`src/rtl/raybox_input_conditioner.sv`:
```
// raybox_input_conditioner
// Turns the four raw active-low DE0-Nano push-buttons into clean active-high
// raybox controls. The path is a two-flop synchroniser, then a per-button
// debounce, then a settle FSM that waits for the button pattern to stay
// unchanged for a while before decoding it. The settle stage stops a
// two-button debug chord from producing stray move pulses while the buttons
// are still being pressed.
module raybox_input_conditioner #(
  parameter int DEBOUNCE_CYCLES = 250000,
  parameter int DB_W            = 18,
  parameter int SETTLE_CYCLES   = 125000,
  parameter int ST_W            = 17
) (
  input  logic       clk,
  input  logic       reset,
  input  logic [3:0] k_n,
  output logic [3:0] k_stable,
  output logic       moveL,
  output logic       moveR,
  output logic       moveF,
  output logic       moveB,
  output logic       debugA,
  output logic       debugB,
  output logic       debugC,
  output logic       debugD
);

  typedef enum logic [1:0] {
    ST_IDLE   = 2'd0,
    ST_SETTLE = 2'd1,
    ST_ACTIVE = 2'd2
  } state_t;

  localparam logic [DB_W-1:0] DB_LAST = DB_W'(DEBOUNCE_CYCLES - 1);
  localparam logic [DB_W-1:0] DB_ONE  = DB_W'(1);
  localparam logic [DB_W-1:0] DB_ZERO = DB_W'(0);
  localparam logic [ST_W-1:0] ST_LAST = ST_W'(SETTLE_CYCLES - 1);
  localparam logic [ST_W-1:0] ST_ONE  = ST_W'(1);
  localparam logic [ST_W-1:0] ST_ZERO = ST_W'(0);

  // Decode a stable button pattern into controls.
  // Result order: {moveL, moveR, moveF, moveB, debugA, debugB, debugC, debugD}.
  // The K2+K3 chord (d1) wins over the K1+K4 chord (d2) when both are held.
  function automatic logic [7:0] decode(input logic [3:0] p);
    logic d1;
    logic d2;
    logic nd;
    d1 = p[1] & p[2];
    d2 = p[0] & p[3] & ~d1;
    nd = ~(p[1] & p[2]) & ~(p[0] & p[3]);
    decode = {nd & p[2], nd & p[1], nd & p[3], nd & p[0],
              d1 & p[3], d1 & p[0], d2 & p[1], d2 & p[2]};
  endfunction

  logic [3:0]      s1_r;
  logic [3:0]      s2_r;
  logic [3:0]      raw_s;
  logic [3:0]      k_stable_r;
  logic [DB_W-1:0] db_cnt_r [4];

  state_t          state_r;
  state_t          state_nx_s;
  logic [3:0]      pat_r;
  logic [3:0]      pat_nx_s;
  logic [ST_W-1:0] sc_r;
  logic [ST_W-1:0] sc_nx_s;
  logic [7:0]      out_r;
  logic [7:0]      out_nx_s;

  // Two-flop synchroniser; flops rest at 1 so every button reads as released.
  always_ff @(posedge clk) begin
    if (reset) begin
      s1_r <= 4'hF;
      s2_r <= 4'hF;
    end else begin
      s1_r <= k_n;
      s2_r <= s1_r;
    end
  end

  assign raw_s = ~s2_r;

  // Per-button debounce: a new level must hold DEBOUNCE_CYCLES samples; any bounce restarts the count.
  always_ff @(posedge clk) begin
    if (reset) begin
      k_stable_r <= 4'h0;
      for (int i = 0; i < 4; i++) begin
        db_cnt_r[i] <= DB_ZERO;
      end
    end else begin
      for (int i = 0; i < 4; i++) begin
        if (raw_s[i] == k_stable_r[i]) begin
          db_cnt_r[i] <= DB_ZERO;
        end else if (db_cnt_r[i] == DB_LAST) begin
          k_stable_r[i] <= raw_s[i];
          db_cnt_r[i]   <= DB_ZERO;
        end else begin
          db_cnt_r[i] <= db_cnt_r[i] + DB_ONE;
        end
      end
    end
  end

  // Settle FSM state, captured pattern, settle counter and registered controls.
  always_ff @(posedge clk) begin
    if (reset) begin
      state_r <= ST_IDLE;
      pat_r   <= 4'h0;
      sc_r    <= ST_ZERO;
      out_r   <= 8'h00;
    end else begin
      state_r <= state_nx_s;
      pat_r   <= pat_nx_s;
      sc_r    <= sc_nx_s;
      out_r   <= out_nx_s;
    end
  end

  // Next-state logic: any change of the pattern restarts the settle window.
  always_comb begin
    state_nx_s = state_r;
    pat_nx_s   = pat_r;
    sc_nx_s    = sc_r;
    case (state_r)
      ST_IDLE: begin
        if (k_stable_r != 4'h0) begin
          state_nx_s = ST_SETTLE;
          pat_nx_s   = k_stable_r;
          sc_nx_s    = ST_ZERO;
        end else begin
          state_nx_s = ST_IDLE;
        end
      end
      ST_SETTLE: begin
        if (k_stable_r == 4'h0) begin
          state_nx_s = ST_IDLE;
        end else if (k_stable_r != pat_r) begin
          pat_nx_s = k_stable_r;
          sc_nx_s  = ST_ZERO;
        end else if (sc_r == ST_LAST) begin
          state_nx_s = ST_ACTIVE;
        end else begin
          sc_nx_s = sc_r + ST_ONE;
        end
      end
      ST_ACTIVE: begin
        if (k_stable_r == 4'h0) begin
          state_nx_s = ST_IDLE;
        end else if (k_stable_r != pat_r) begin
          state_nx_s = ST_SETTLE;
          pat_nx_s   = k_stable_r;
          sc_nx_s    = ST_ZERO;
        end else begin
          state_nx_s = ST_ACTIVE;
        end
      end
      default: begin
        state_nx_s = ST_IDLE;
        pat_nx_s   = 4'h0;
        sc_nx_s    = ST_ZERO;
      end
    endcase
  end

  // Output logic: controls turn on on the edge that enters ACTIVE and drop on the edge that leaves it.
  always_comb begin
    out_nx_s = 8'h00;
    case (state_r)
      ST_IDLE: begin
        out_nx_s = 8'h00;
      end
      ST_SETTLE: begin
        if ((k_stable_r != 4'h0) && (k_stable_r == pat_r) && (sc_r == ST_LAST)) begin
          out_nx_s = decode(k_stable_r);
        end else begin
          out_nx_s = 8'h00;
        end
      end
      ST_ACTIVE: begin
        if ((k_stable_r != 4'h0) && (k_stable_r == pat_r)) begin
          out_nx_s = decode(pat_r);
        end else begin
          out_nx_s = 8'h00;
        end
      end
      default: begin
        out_nx_s = 8'h00;
      end
    endcase
  end

  assign k_stable = k_stable_r;
  assign moveL    = out_r[7];
  assign moveR    = out_r[6];
  assign moveF    = out_r[5];
  assign moveB    = out_r[4];
  assign debugA   = out_r[3];
  assign debugB   = out_r[2];
  assign debugC   = out_r[1];
  assign debugD   = out_r[0];

endmodule
```
`config.mk`:
```
export PLATFORM = asap7
export DESIGN_NAME = raybox_input_conditioner
export DESIGN_NICKNAME = d
export VERILOG_FILES = /design/src/rtl/raybox_input_conditioner.sv
export SDC_FILE = /design/constraint.sdc
export NUM_CORES = 1
export LEC_CHECK = 0
export ABC_AREA = 1
export BUFFER_PORTS_ARGS = -buffer_cell BUFx2_ASAP7_75t_R
export CAP_MARGIN = 40
export CELL_PAD_IN_SITES_DETAIL_PLACEMENT = 0
export CELL_PAD_IN_SITES_GLOBAL_PLACEMENT = 1
export CORE_ASPECT_RATIO = 0.8
export CORE_MARGIN = 0.75
export CORE_UTILIZATION = 50
export CORNER = BC
export CTS_BUF_LIST = BUFx8_ASAP7_75t_R
export CTS_CLUSTER_SIZE = 40
export DETAILED_ROUTE_END_ITERATION = 16
export PLACE_DENSITY_LB_ADDON = 0.1
export SETUP_SLACK_MARGIN = 20.0
export SLEW_MARGIN = 20
export SYNTH_ARGS = -nofsm -noshare
export SYNTH_HDL_FRONTEND = slang
export SYNTH_SLANG_ARGS = --single-unit
export TNS_END_PERCENT = 50
```
`constraint.sdc`:
```
# times in ps, capacitances in fF
create_clock -name clk -period 365 [get_ports clk]
set_clock_uncertainty 20 [all_clocks]
set_input_delay 18.25 -clock clk [delete_from_list [all_inputs] [get_ports clk]]
set_output_delay 18.25 -clock clk [all_outputs]
set_load 0.5 [all_outputs]
```
==> results of run 1 <==
## kinds of logic (layout without fill, tap and decap cells)
family          Yosys count  after routing  share of synthesized area
compound gates          106            106                      0.131
xor+xnor                 22             22                     0.0405
simple gates            327            327                      0.366
flops                   115            115                      0.378
buf+inv                 148            196                     0.0844
## cell usage after synthesis (14+ instances only)
cell | instances | area (um2)
AND2x2 | 24 | 2.10
AND3x1 | 65 | 5.69
AND4x1 | 16 | 1.63
AO21x1 | 19 | 1.66
AOI21x1 | 49 | 5.72
BUFx2 | 14 | 1.02
DFFHQNx1 | 115 | 33.5
INVx1 | 123 | 5.38
NAND2x1 | 82 | 7.17
NAND3x1 | 37 | 5.93
NOR2x1 | 69 | 6.04
OA21x2 | 16 | 1.63
OAI21x1 | 21 | 2.45
XOR2x2 | 16 | 2.57
## sequential cells by signal, summed over array words and instances (netlist names)
signal and count:
k_stable 4, out_r 8, pat_r 4, sc_r 17, s2_r 4, s1_r 4, db_cnt_r 72, state_r 2
## power breakdown
part	leakage [nW]	internal, mW	switching (mW)
clock	3.89	0.292	0.193
sequential	18.7	0.478	0.00152
combinational	35.3	0.00905	0.0117
total	57.9	0.779	0.206
## metal layers
layer | part of all wire | vias up
M7 | 0 | -
M1 | - | 2364
M2 | 0.48 | 2988
M6 | 0 | 0
M5 | 0.016 | 0
M3 | 0.45 | 187
M4 | 0.055 | 38
## critical path, stage by stage, from the launching register on
cell      delay [ps]
DFFHQNx1          56
XOR2x1            27
NOR2x1            18
NAND3x1           15
AOI21x1           23
AOI21x1           18
BUFx3             35
OR2x2             26
AOI21x1            8
## area by class of cell
cell class,instances,area share
clock buffer,23,0.0416
clock inverter,9,0.00633
inverter,127,0.0580
multi-input combinational,455,0.492
sequential,115,0.347
tap,86,0.0259
timing repair buffer,37,0.0292
## layout by cell type (no fill, tap or decap)
master	instances
AND5x1	1
INVx4	2
AND4x1	16
BUFx2	32
INVx2	9
XNOR2x2	2
BUFx3	4
NOR2x1	69
OR2x2	8
NOR3x1	9
AND2x2	24
OR3x1	4
NAND3x1	37
XOR2x1	4
BUFx8	23
OR4x1	10
XOR2x2	16
NAND2x1	82
OAI21x1	21
INVx1	123
OA21x2	16
BUFx6f	1
INVx3	2
AND3x1	65
AOI21x1	49
DFFHQNx1	115
AOI211x1	1
OR5x1	2
AO21x1	19
## stage by stage
stage                     utilization  instance area (um2)  cells  setup WS (ps)
after global routing            0.561                 96.8    852           90.6
final                           0.561                 96.8    852            101
after global placement          0.527                 90.9    804            107
after detailed placement        0.528                 91.0    805            103
after CTS                       0.560                 96.6    850            102
after floorplan                     -                 88.7    718            129
## worst min-delay path by stage
stage,end,slack [ps],cells past startpoint,from
4_1_cts,s1_r[2],0.2,5,k_n[2]
3_3_place_gp,s2_r[3],11,1,s1_r[3]
3_5_place_dp,s2_r[3],11,1,s1_r[3]
6_report,s2_r[2],2,5,reset
2_1_floorplan,s1_r[0],3,1,k_n[0]
5_1_grt,s1_r[3],2,5,k_n[3]
==> run_results.csv, run 1 <==
group,metric,value,unit
timing,grt_setup_unrepaired,"false",
hold_path,min_path_type,"in -> reg",
detailed_routing,m4_length,74,um
setup_path,crit_end,"sc_r[1]",
setup_path,reg2reg_depth,8,
detailed_routing,drc,0,
job,maxCapViolCount,0,
timing,hold_slack,1.61,ps
setup_path,cp_data_arrival_time,278,ps
finish,multi_input_area,47.6,um2
floorplanning,fp.coreArea,172,um2
clock_tree,postCtsSetupRepairBufs,0,
logic_synthesis,ys_async_sr_fraction,0,
detailed_routing,vias,5577,
timing,hold_viol,0,
setup_path,crit_path_start_kind,"flop",
clock_tree,insertion_delay,47,ps
power,p_per_area,10200,mW/mm2
setup_path,r2r_start,"k_stable[3]",
placed_design,place.gp.congestion,0.549,
global_routing,grt_pass1_wl,2270,um
finish,drive_gt1_frac,0.181,
outcome,status,"finished, final reports clean",
logic_synthesis,ys_warn_count,1,
logic_synthesis,ys_ff_latch,115,
setup_path,r2r_slack,101,ps
global_routing,grt_max_degree,22,
floorplanning,dieArea,220,um2
logic_synthesis,yosysSeqAreaShare,0.378,
global_routing,m3_usage,0.145,
detailed_routing,finalWirelength,1350,um
logic_synthesis,synth_nets,724,
timing,worstMarginPinSlew,88.2,ps
floorplanning,die_x,16.4,um
finish,nets,759,
global_routing,grt_overflow_total,0,
detailed_routing,drt_iter0_drc,119,
global_routing,use_m2,0.199,
setup_path,cp-end-kind,"flop",
detailed_routing,drtAntennaViolNets,0,
global_routing,grt_busiest_layer,"M2",
clock_tree,holdBufCountCts,13,
setup_path,path_class,"reg -> reg",
clock_tree,path_clk_slew,11,ps
timing,setup_viol,0,
clock_tree,post_cts_resized,0,
logic_synthesis,synth_cell_type_count,27,
logic_synthesis,synth_cells,718,
floorplanning,std_cell_rows,43,
timing,fmax,3.78,GHz
global_routing,grt_pass1_vias,5217,
detailed_routing,viasPerCell,6.55,
detailed_routing,wl_per_cell,1.58,um
power,irDropWorstVdd,0.00489,V
detailed_routing,m2Wirelength,639,um
power,p_leak,57.9,nW
detailed_routing,m3_length,608,um
timing,setup-tns-final,0,ps
clock_tree,cts_tree,"done",
timing,slew-limit-headroom,0.724,
timing,period_needed,264,ps
finish,regArea,33.5,um2
logic_synthesis,synth_flop_cell,"DFFHQNx1",
timing,maxSlewViolCount,0,
clock_tree,numClockSinks,115,
global_routing,grt_usage,0.0799,
logic_synthesis,syn_area,88.7,um2
finish,diodes,0,
power,total_power,985,uW
floorplanning,initial_utilization,0.514,
logic_synthesis,syn_area_per_cell,0.123,um2
clock_tree,clockBufferDepth,2,
setup_path,crit_path_start,"k_stable[3]",
setup_path,cp.required,379,ps
global_routing,grt_use_m4,0.0269,
detailed_routing,drt-pass1-iter-count,4,
timing,timing.final.crit_share,0.724,
clock_tree,cts_root_buffer,"BUFx8",
placed_design,hpwlAfterDp,998,um
setup_path,worstPathMaxFanout,18,
placed_design,port_buffers,17,
clock_tree,htree_levels,4,
finish,fill_cells,938,
setup_path,worstReg2RegEnd,"sc_r[1]",
floorplanning,pin_count,18,
finish,syn_to_final_growth,9.14,%
floorplanning,die_y,13.4,um
clock_tree,cts_buffers,17,
(Power assumes the default switching activity.)
==> run 2: changes to the inputs <==
--- a/config.mk
+++ b/config.mk
@@ -12,7 +12,7 @@
 export CELL_PAD_IN_SITES_GLOBAL_PLACEMENT = 1
 export CORE_ASPECT_RATIO = 0.8
 export CORE_MARGIN = 0.75
-export CORE_UTILIZATION = 50
+export CORE_UTILIZATION = 46
 export CORNER = BC
 export CTS_BUF_LIST = BUFx8_ASAP7_75t_R
 export CTS_CLUSTER_SIZE = 40
==> constraint.sdc (replaced) <==
# times in ps, capacitances in fF
create_clock -name clk -period 220 [get_ports clk]
set_clock_uncertainty 20 [all_clocks]
set_input_delay 11 -clock clk [delete_from_list [all_inputs] [get_ports clk]]
set_output_delay 11 -clock clk [all_outputs]
set_load 0.5 [all_outputs]
==> run 2 against run 1 <==
Clock-buffer cell count rose by 1. Flip-flop and latch count is the same. Non-clock buffer count up 107. Routed wire length grew 15%.
==> run_results.csv, run 2 (synthesis results as in run 1) <==
group,metric,value,unit
placed_design,place.gp.congestion,0.548,
setup_path,cp_num_buf_inv,1,
setup_path,path_delay_family,"simple AND/OR/NAND/NOR gates",
timing,slew-limit-headroom,0.770,
floorplanning,fp.coreArea,188,um2
setup_path,crit_top_cell,"NOR2x1",
detailed_routing,finalWirelength,1550,um
setup_path,path_cells,"NOR2x1 > NAND2x1 > NOR2x1 > NAND3x1 > NOR2x1 > NAND2x1 > BUFx3 > XNOR2x2 > NOR2x1",
floorplanning,initial_utilization,0.471,
finish,drive_gt1_frac,0.336,
floorplanning,die_y,13.9,um
timing,worstMarginPinSlew,73.5,ps
floorplanning,dieArea,237,um2
finish,largest_reg_flops,72,
hold_path,min_path_type,"in -> reg",
detailed_routing,drc,0,
detailed_routing,drtAntennaViolNets,0,
setup_path,cp_data_arrival_time,235,ps
global_routing,grt_pass1_vias,5858,
finish,final_cells,962,
detailed_routing,drt-pass1-iter-count,4,
detailed_routing,wl_per_cell,1.61,um
clock_tree,path_clk_slew,11,ps
timing,period_needed,218,ps
outcome,status,"finished, final reports clean",
floorplanning,std_cell_rows,45,
power,total_power,1.64,mW
timing,hold_slack,7.37,ps
setup_path,critPathSlowestCell,"DFFHQNx1",
timing,grt_setup_unrepaired,"true",
setup_path,crit_path_start_kind,"flop",
timing,timing.final.crit_share,0.991,
power,p_leak,78.0,nW
floorplanning,pin_count,18,
clock_tree,cts_buffers,17,
finish,final_cell_mix,"115 x INVx1, 113 x DFFHQNx1, 90 x BUFx3",
clock_tree,cts_tree,"done",
floorplanning,die_x,17.0,um
setup_path,cp.required,237,ps
finish,top_regs,"db_cnt_r x72, sc_r x17, out_r x8",
detailed_routing,drt_iter0_drc,93,
timing,hold_viol,0,
timing,setup_viol,0,
finish,syn_to_final_growth,25.4,%
clock_tree,clockBufferDepth,2,
setup_path,cp-end-kind,"flop",
power,irDropWorstVdd,0.00704,V
detailed_routing,viasPerCell,6.27,
timing,fmax,4.59,GHz
job,maxCapViolCount,0,
global_routing,grt_usage,0.0859,
global_routing,grt_max_degree,17,
clock_tree,numClockSinks,115,
setup_path,r2r_slack,2,ps
clock_tree,htree_levels,4,
timing,maxSlewViolCount,0,
placed_design,dp.cells,880,
global_routing,grt_pass1_wl,2630,um
power,p_per_area,14700,mW/mm2
finish,utilization,0.591,
detailed_routing,vias,6033,
finish,nets,867,
timing,setup-tns-final,0,ps
finish,diodes,0,
setup_path,path_class,"reg -> reg",
clock_tree,cts_root_buffer,"BUFx8",
clock_tree,insertion_delay,48,ps
global_routing,grt_overflow_total,0,
placed_design,port_buffers,17,
setup_path,cpPeakStageDelay,45,ps
finish,regMostFlops,"db_cnt_r",
setup_path,worstPathMaxFanout,4,
finish,final_common_cell,"INVx1",
placed_design,hpwlAfterDp,1130,um
-- run 2: cell types whose count changed in the layout (fill, tap and decap cells not counted), moves of 4 or more --
cell     before  now
AND3x1       65   60
NAND3x1      37   21
BUFx2        32   36
AND3x4        0    4
BUFx3         4   90
NAND2x1      82   69
BUFx6f        1   16
NAND3x2       0   16
NAND2x2       0   13
INVx1       123  115
-- run 2: area by class of cell --
cell class / instances / area (um2)
Timing Repair Buffer: 144 / 13.2
Clock inverter: 6 / 0.335
Multi-Input combinational cell: 455 / 51.3
Clock buffer: 24 / 4.20
Timing Repair inverter: 1 / 0.0729
Inverter: 127 / 5.90
Tap cell: 90 / 2.62
Sequential cell: 115 / 33.6
Fill cell: 987 / 77.1
-- run 2: timing repair --
item                       in CTS  in global routing
pin swaps                      20                 52
setup buffers                  19                 11
gates cloned                    2                  1
gates resized for setup        33                 32
hold endpoints to repair       28                  0
hold buffers                   19                  0
setup endpoints to repair      82                102
-- run 2: per-layer routing --
metal / routed length [um] / track usage / vias to the layer above
M1: - / - / 2563
M2: 686 / 0.205 / 3284
M3: 762 / 0.169 / 164
M4: 77 / 0.0239 / 22
M5: 23 / 0.0205 / 0
M6: 0 / 0 / 0
M7: 0 / 0 / -
-- run 2: worst paths after layout --
check                                        to      startpoint  depth (start not counted)
worst min-delay path                    s1_r[0]          k_n[0]                          6
worst max register to register  db_cnt_r[3][11]  db_cnt_r[3][0]                          9
worst max-delay path            db_cnt_r[3][11]  db_cnt_r[3][0]                          9
worst min register to register          s2_r[3]         s1_r[3]                          1
-- run 2: power by group --
| group | internal [mW] | switching [mW] |
|---|---|---|
| sequential | 0.793 | 0.00228 |
| clock | 0.496 | 0.302 |
| combinational | 0.0199 | 0.0229 |
-- run 2: worst min-delay path, cell delays in order --
cell and delay [ps]:
BUFx2 10, BUFx2 12, BUFx2 12, BUFx2 12
OR2x2 15, BUFx2 12
-- run 2: per-stage QoR --
| step | setup WS (ps) | area [um2] |
|---|---|---|
| finish | 2.02 | 111 |
| floorplan | -15.3 | 90.4 |
| CTS | 2.27 | 109 |
| global placement | -10.5 | 99.2 |
| detailed placement | -14.2 | 99.2 |
| global route | -6.03 | 111 |
==> run 3: changes to the inputs <==
--- a/config.mk
+++ b/config.mk
@@ -5,7 +5,6 @@
 export SDC_FILE = /design/constraint.sdc
 export NUM_CORES = 1
 export LEC_CHECK = 0
-export ABC_AREA = 1
 export BUFFER_PORTS_ARGS = -buffer_cell BUFx2_ASAP7_75t_R
 export CAP_MARGIN = 40
 export CELL_PAD_IN_SITES_DETAIL_PLACEMENT = 0
==> constraint.sdc (replaced) <==
# times in ps, capacitances in fF
create_clock -name clk -period 220 [get_ports clk]
set_clock_uncertainty 20 [all_clocks]
set_input_delay 44 -clock clk [delete_from_list [all_inputs] [get_ports clk]]
set_output_delay 44 -clock clk [all_outputs]
set_load 0.5 [all_outputs]
==> run 3 against run 2 <==
Critical path depth decreased by 3. Synthesized cell count down 22%. Sequential power barely moved. Die area fell by 14%. Fmax down 6.9%. Worst setup slack got worse by 16 ps. The run now ends with negative setup slack unresolved. Core utilization is 1.7 points higher. Final cell count is 13% lower. Design area down 12%. Area after synthesis is 15% lower.
==> run_results.csv, run 3 <==
group,metric,value,unit
outcome,status,"finished, violations left",
outcome,violations,"negative setup slack",
detailed_routing,drtAntennaViolNets,0,
placed_design,port_buffers,17,
detailed_routing,drt-pass1-iter-count,3,
detailed_routing,vias,5394,
timing,maxSlewViolCount,0,
detailed_routing,m2Wirelength,592,um
power,p_per_area,16000,mW/mm2
clock_tree,insertion_delay,47,ps
timing,fin_ws,-14.1,ps
finish,largest_reg_flops,72,
finish,diodes,0,
power,total_power,1.57,mW
logic_synthesis,syn_area,75.1,um2
clock_tree,clockBufferDepth,2,
setup_path,cp-end-kind,"flop",
logic_synthesis,ys_ff_latch,115,
timing,period_needed,234,ps
detailed_routing,m4_length,54,um
global_routing,grt_usage,0.0821,
floorplanning,fp.coreArea,162,um2
detailed_routing,m3_length,628,um
logic_synthesis,ys_async_sr_fraction,0,
power,p_int,1.25,mW
logic_synthesis,yosysTopAreaCell,"DFFHQNx1",
timing,setup_viol,28,
timing,fmax,4.27,GHz
setup_path,path_class,"reg -> reg",
setup_path,crit_top_cell,"OR5x1",
setup_path,worstPathMaxFanout,2,
floorplanning,die_x,15.8,um
logic_synthesis,yosysSeqAreaShare,0.446,
timing,slew-limit-headroom,0.886,
logic_synthesis,synth_flop_cell,"DFFHQNx1",
detailed_routing,wl_per_cell,1.56,um
timing,worstMarginPinSlew,36.6,ps
logic_synthesis,synth_cell_type_count,26,
timing,timing.final.crit_share,1.06,
global_routing,grt_overflow_total,0,
detailed_routing,finalWirelength,1300,um
hold_path,min_path_type,"in -> reg",
setup_path,crit_path_start_kind,"flop",
floorplanning,std_cell_rows,42,
clock_tree,htree_levels,4,
finish,fill_cells,836,
power,p_leak,77.7,nW
setup_path,cp_data_arrival_time,252,ps
global_routing,grt_pass1_vias,5224,
timing,grt_setup_unrepaired,"true",
detailed_routing,top_layer_used,"M5",
logic_synthesis,ys_warn_count,1,
clock_tree,numClockSinks,115,
power,power_frac_clock,0.472,
floorplanning,dieArea,204,um2
detailed_routing,drc,0,
global_routing,grt_max_degree,19,
power,switching_power,319,uW
job,maxCapViolCount,0,
logic_synthesis,synthTopCellsByCount,"115 x DFFHQNx1, 73 x AND3x1, 63 x NAND2x1",
floorplanning,die_y,12.9,um
placed_design,place.gp.congestion,0.559,
logic_synthesis,synth_most_common_cell,"DFFHQNx1",
logic_synthesis,yosys.area.top_type_share,0.446,
setup_path,r2r_slack,-14,ps
floorplanning,pin_count,18,
finish,final_cell_mix,"148 x BUFx3, 115 x DFFHQNx1, 71 x AND3x1",
logic_synthesis,synth_cells,560,
clock_tree,cts_buffers,17,
timing,hold_viol,0,
clock_tree,cts_root_buffer,"BUFx8",
finish,nets,748,
setup_path,cpPeakStageDelay,38,ps
clock_tree,cts_tree,"done",
setup_path,worstReg2RegEnd,"db_cnt_r[1][17]",
power,irDropWorstVdd,0.00810,V
global_routing,grt_pass1_wl,2180,um
detailed_routing,viasPerCell,6.45,
setup_path,path_cells,"OR5x1 > OR5x1 > OR3x2 > OR4x1 > XOR2x2 > AND2x2",
finish,regMostFlops,"db_cnt_r",
finish,drive_gt1_frac,0.435,
finish,final_common_cell,"BUFx3",
setup_path,critPathSlowestCell,"DFFHQNx1",
finish,syn_to_final_growth,30.8,%
floorplanning,initial_utilization,0.465,
finish,post-route-cell-area,98.3,um2
logic_synthesis,synth_nets,566,
setup_path,r2r_start,"db_cnt_r[1][4]",
placed_design,hpwlAfterDp,927,um
setup_path,crit_end,"db_cnt_r[1][17]",
setup_path,cp.required,238,ps
timing,hold_slack,2.53,ps
logic_synthesis,syn_area_per_cell,0.134,um2
power,switching_share,0.204,
finish,top_regs,"db_cnt_r x72, sc_r x17, out_r x8",
logic_synthesis,netlist_top_cells_area,"DFFHQNx1 45%, AND3x1 8.5%, NAND2x1 7.3%",
clock_tree,path_clk_slew,11,ps
power,power_frac_seq,0.507,
placed_design,placedInstanceArea,89.4,um2
setup_path,reg2reg_depth,6,
setup_path,crit_path_start,"db_cnt_r[1][4]",
power,pwr-share-comb,0.021,
detailed_routing,drt_iter0_drc,59,
==> run 3: changes by cell type after synthesis, moves of 10 or more <==
cell     before  now
AO21x1       19    5
NAND3x1      37    0
NOR2x1       69   10
OR2x2         8   30
INVx1       123   45
OR4x1        10   20
AOI21x1      49    2
OR3x1         4   46
NAND2x1      82   63
XNOR2x2       2   12
==> run 3: through the flow <==
stage               std cells  utilization  setup slack (ps)  TNS [ps]
floorplan                 560            -             -44.6      -714
global placement          770        0.553             -23.3      -374
detailed placement        770        0.553             -23.7      -408
CTS                       827        0.600             -14.3      -169
global route              836        0.608             -18.2      -347
finish                    836        0.608             -14.1      -182
==> run 3: what timing repair did <==
item	in CTS	in global routing
pin swaps	81	50
hold buffers	4	0
endpoints found under the setup margin	100	101
hold endpoints to repair	4	0
gates resized for setup	29	13
setup buffers	21	8
gates cloned	3	1
==> run 3: kinds of logic (layout without fill, tap and decap cells) <==
family          after synthesis  in the layout  synth area share
compound gates               44             44            0.0685
xor+xnor                     30             30            0.0640
buf+inv                      65            256            0.0466
flops                       115            115             0.446
simple gates                306            307             0.375
==> run 3: power by group through the flow <==
stage	Combinational (mW)	Clock [mW]	Sequential, mW
final	0.0335	0.740	0.795
after global routing	0.0350	0.774	0.795
after CTS	0.0329	0.750	0.795
after detailed placement	0.0288	0	0.819
after global placement	0.0286	0	0.819
after floorplan	0.0187	0	0.819
==> run 3: metal layers <==
layer,vias to the layer above,GRT usage
M1,2302,-
M2,2922,0.185
M3,145,0.163
M4,25,0.0272
M5,0,0.0242
M6,0,0
M7,-,0
==> run 3: layout make-up <==
cell class	count	area, um2	area share
Multi-Input combinational cell	381	39.3	0.400
Sequential cell	115	33.5	0.341
Timing Repair Buffer	182	16.8	0.170
Clock buffer	21	3.67	0.0374
Tap cell	84	2.45	0.0249
Inverter	45	2.08	0.0212
Clock inverter	8	0.452	0.00460
==> run 3: critical path: cells and delay by family, from the launching register on <==
kind          cells  cell delay (ps)
simple gates      5              143
flops             1               37
xor+xnor          1               25
==> run 3: worst min-delay path by stage <==
stage	depth (start not counted)	from	end
after detailed placement	1	s1_r[1]	s2_r[1]
after global placement	1	s1_r[0]	s2_r[0]
final	3	k_n[3]	s1_r[3]
after global routing	3	k_n[3]	s1_r[3]
after floorplan	1	s1_r[0]	s2_r[0]
after CTS	3	reset	state_r[1]
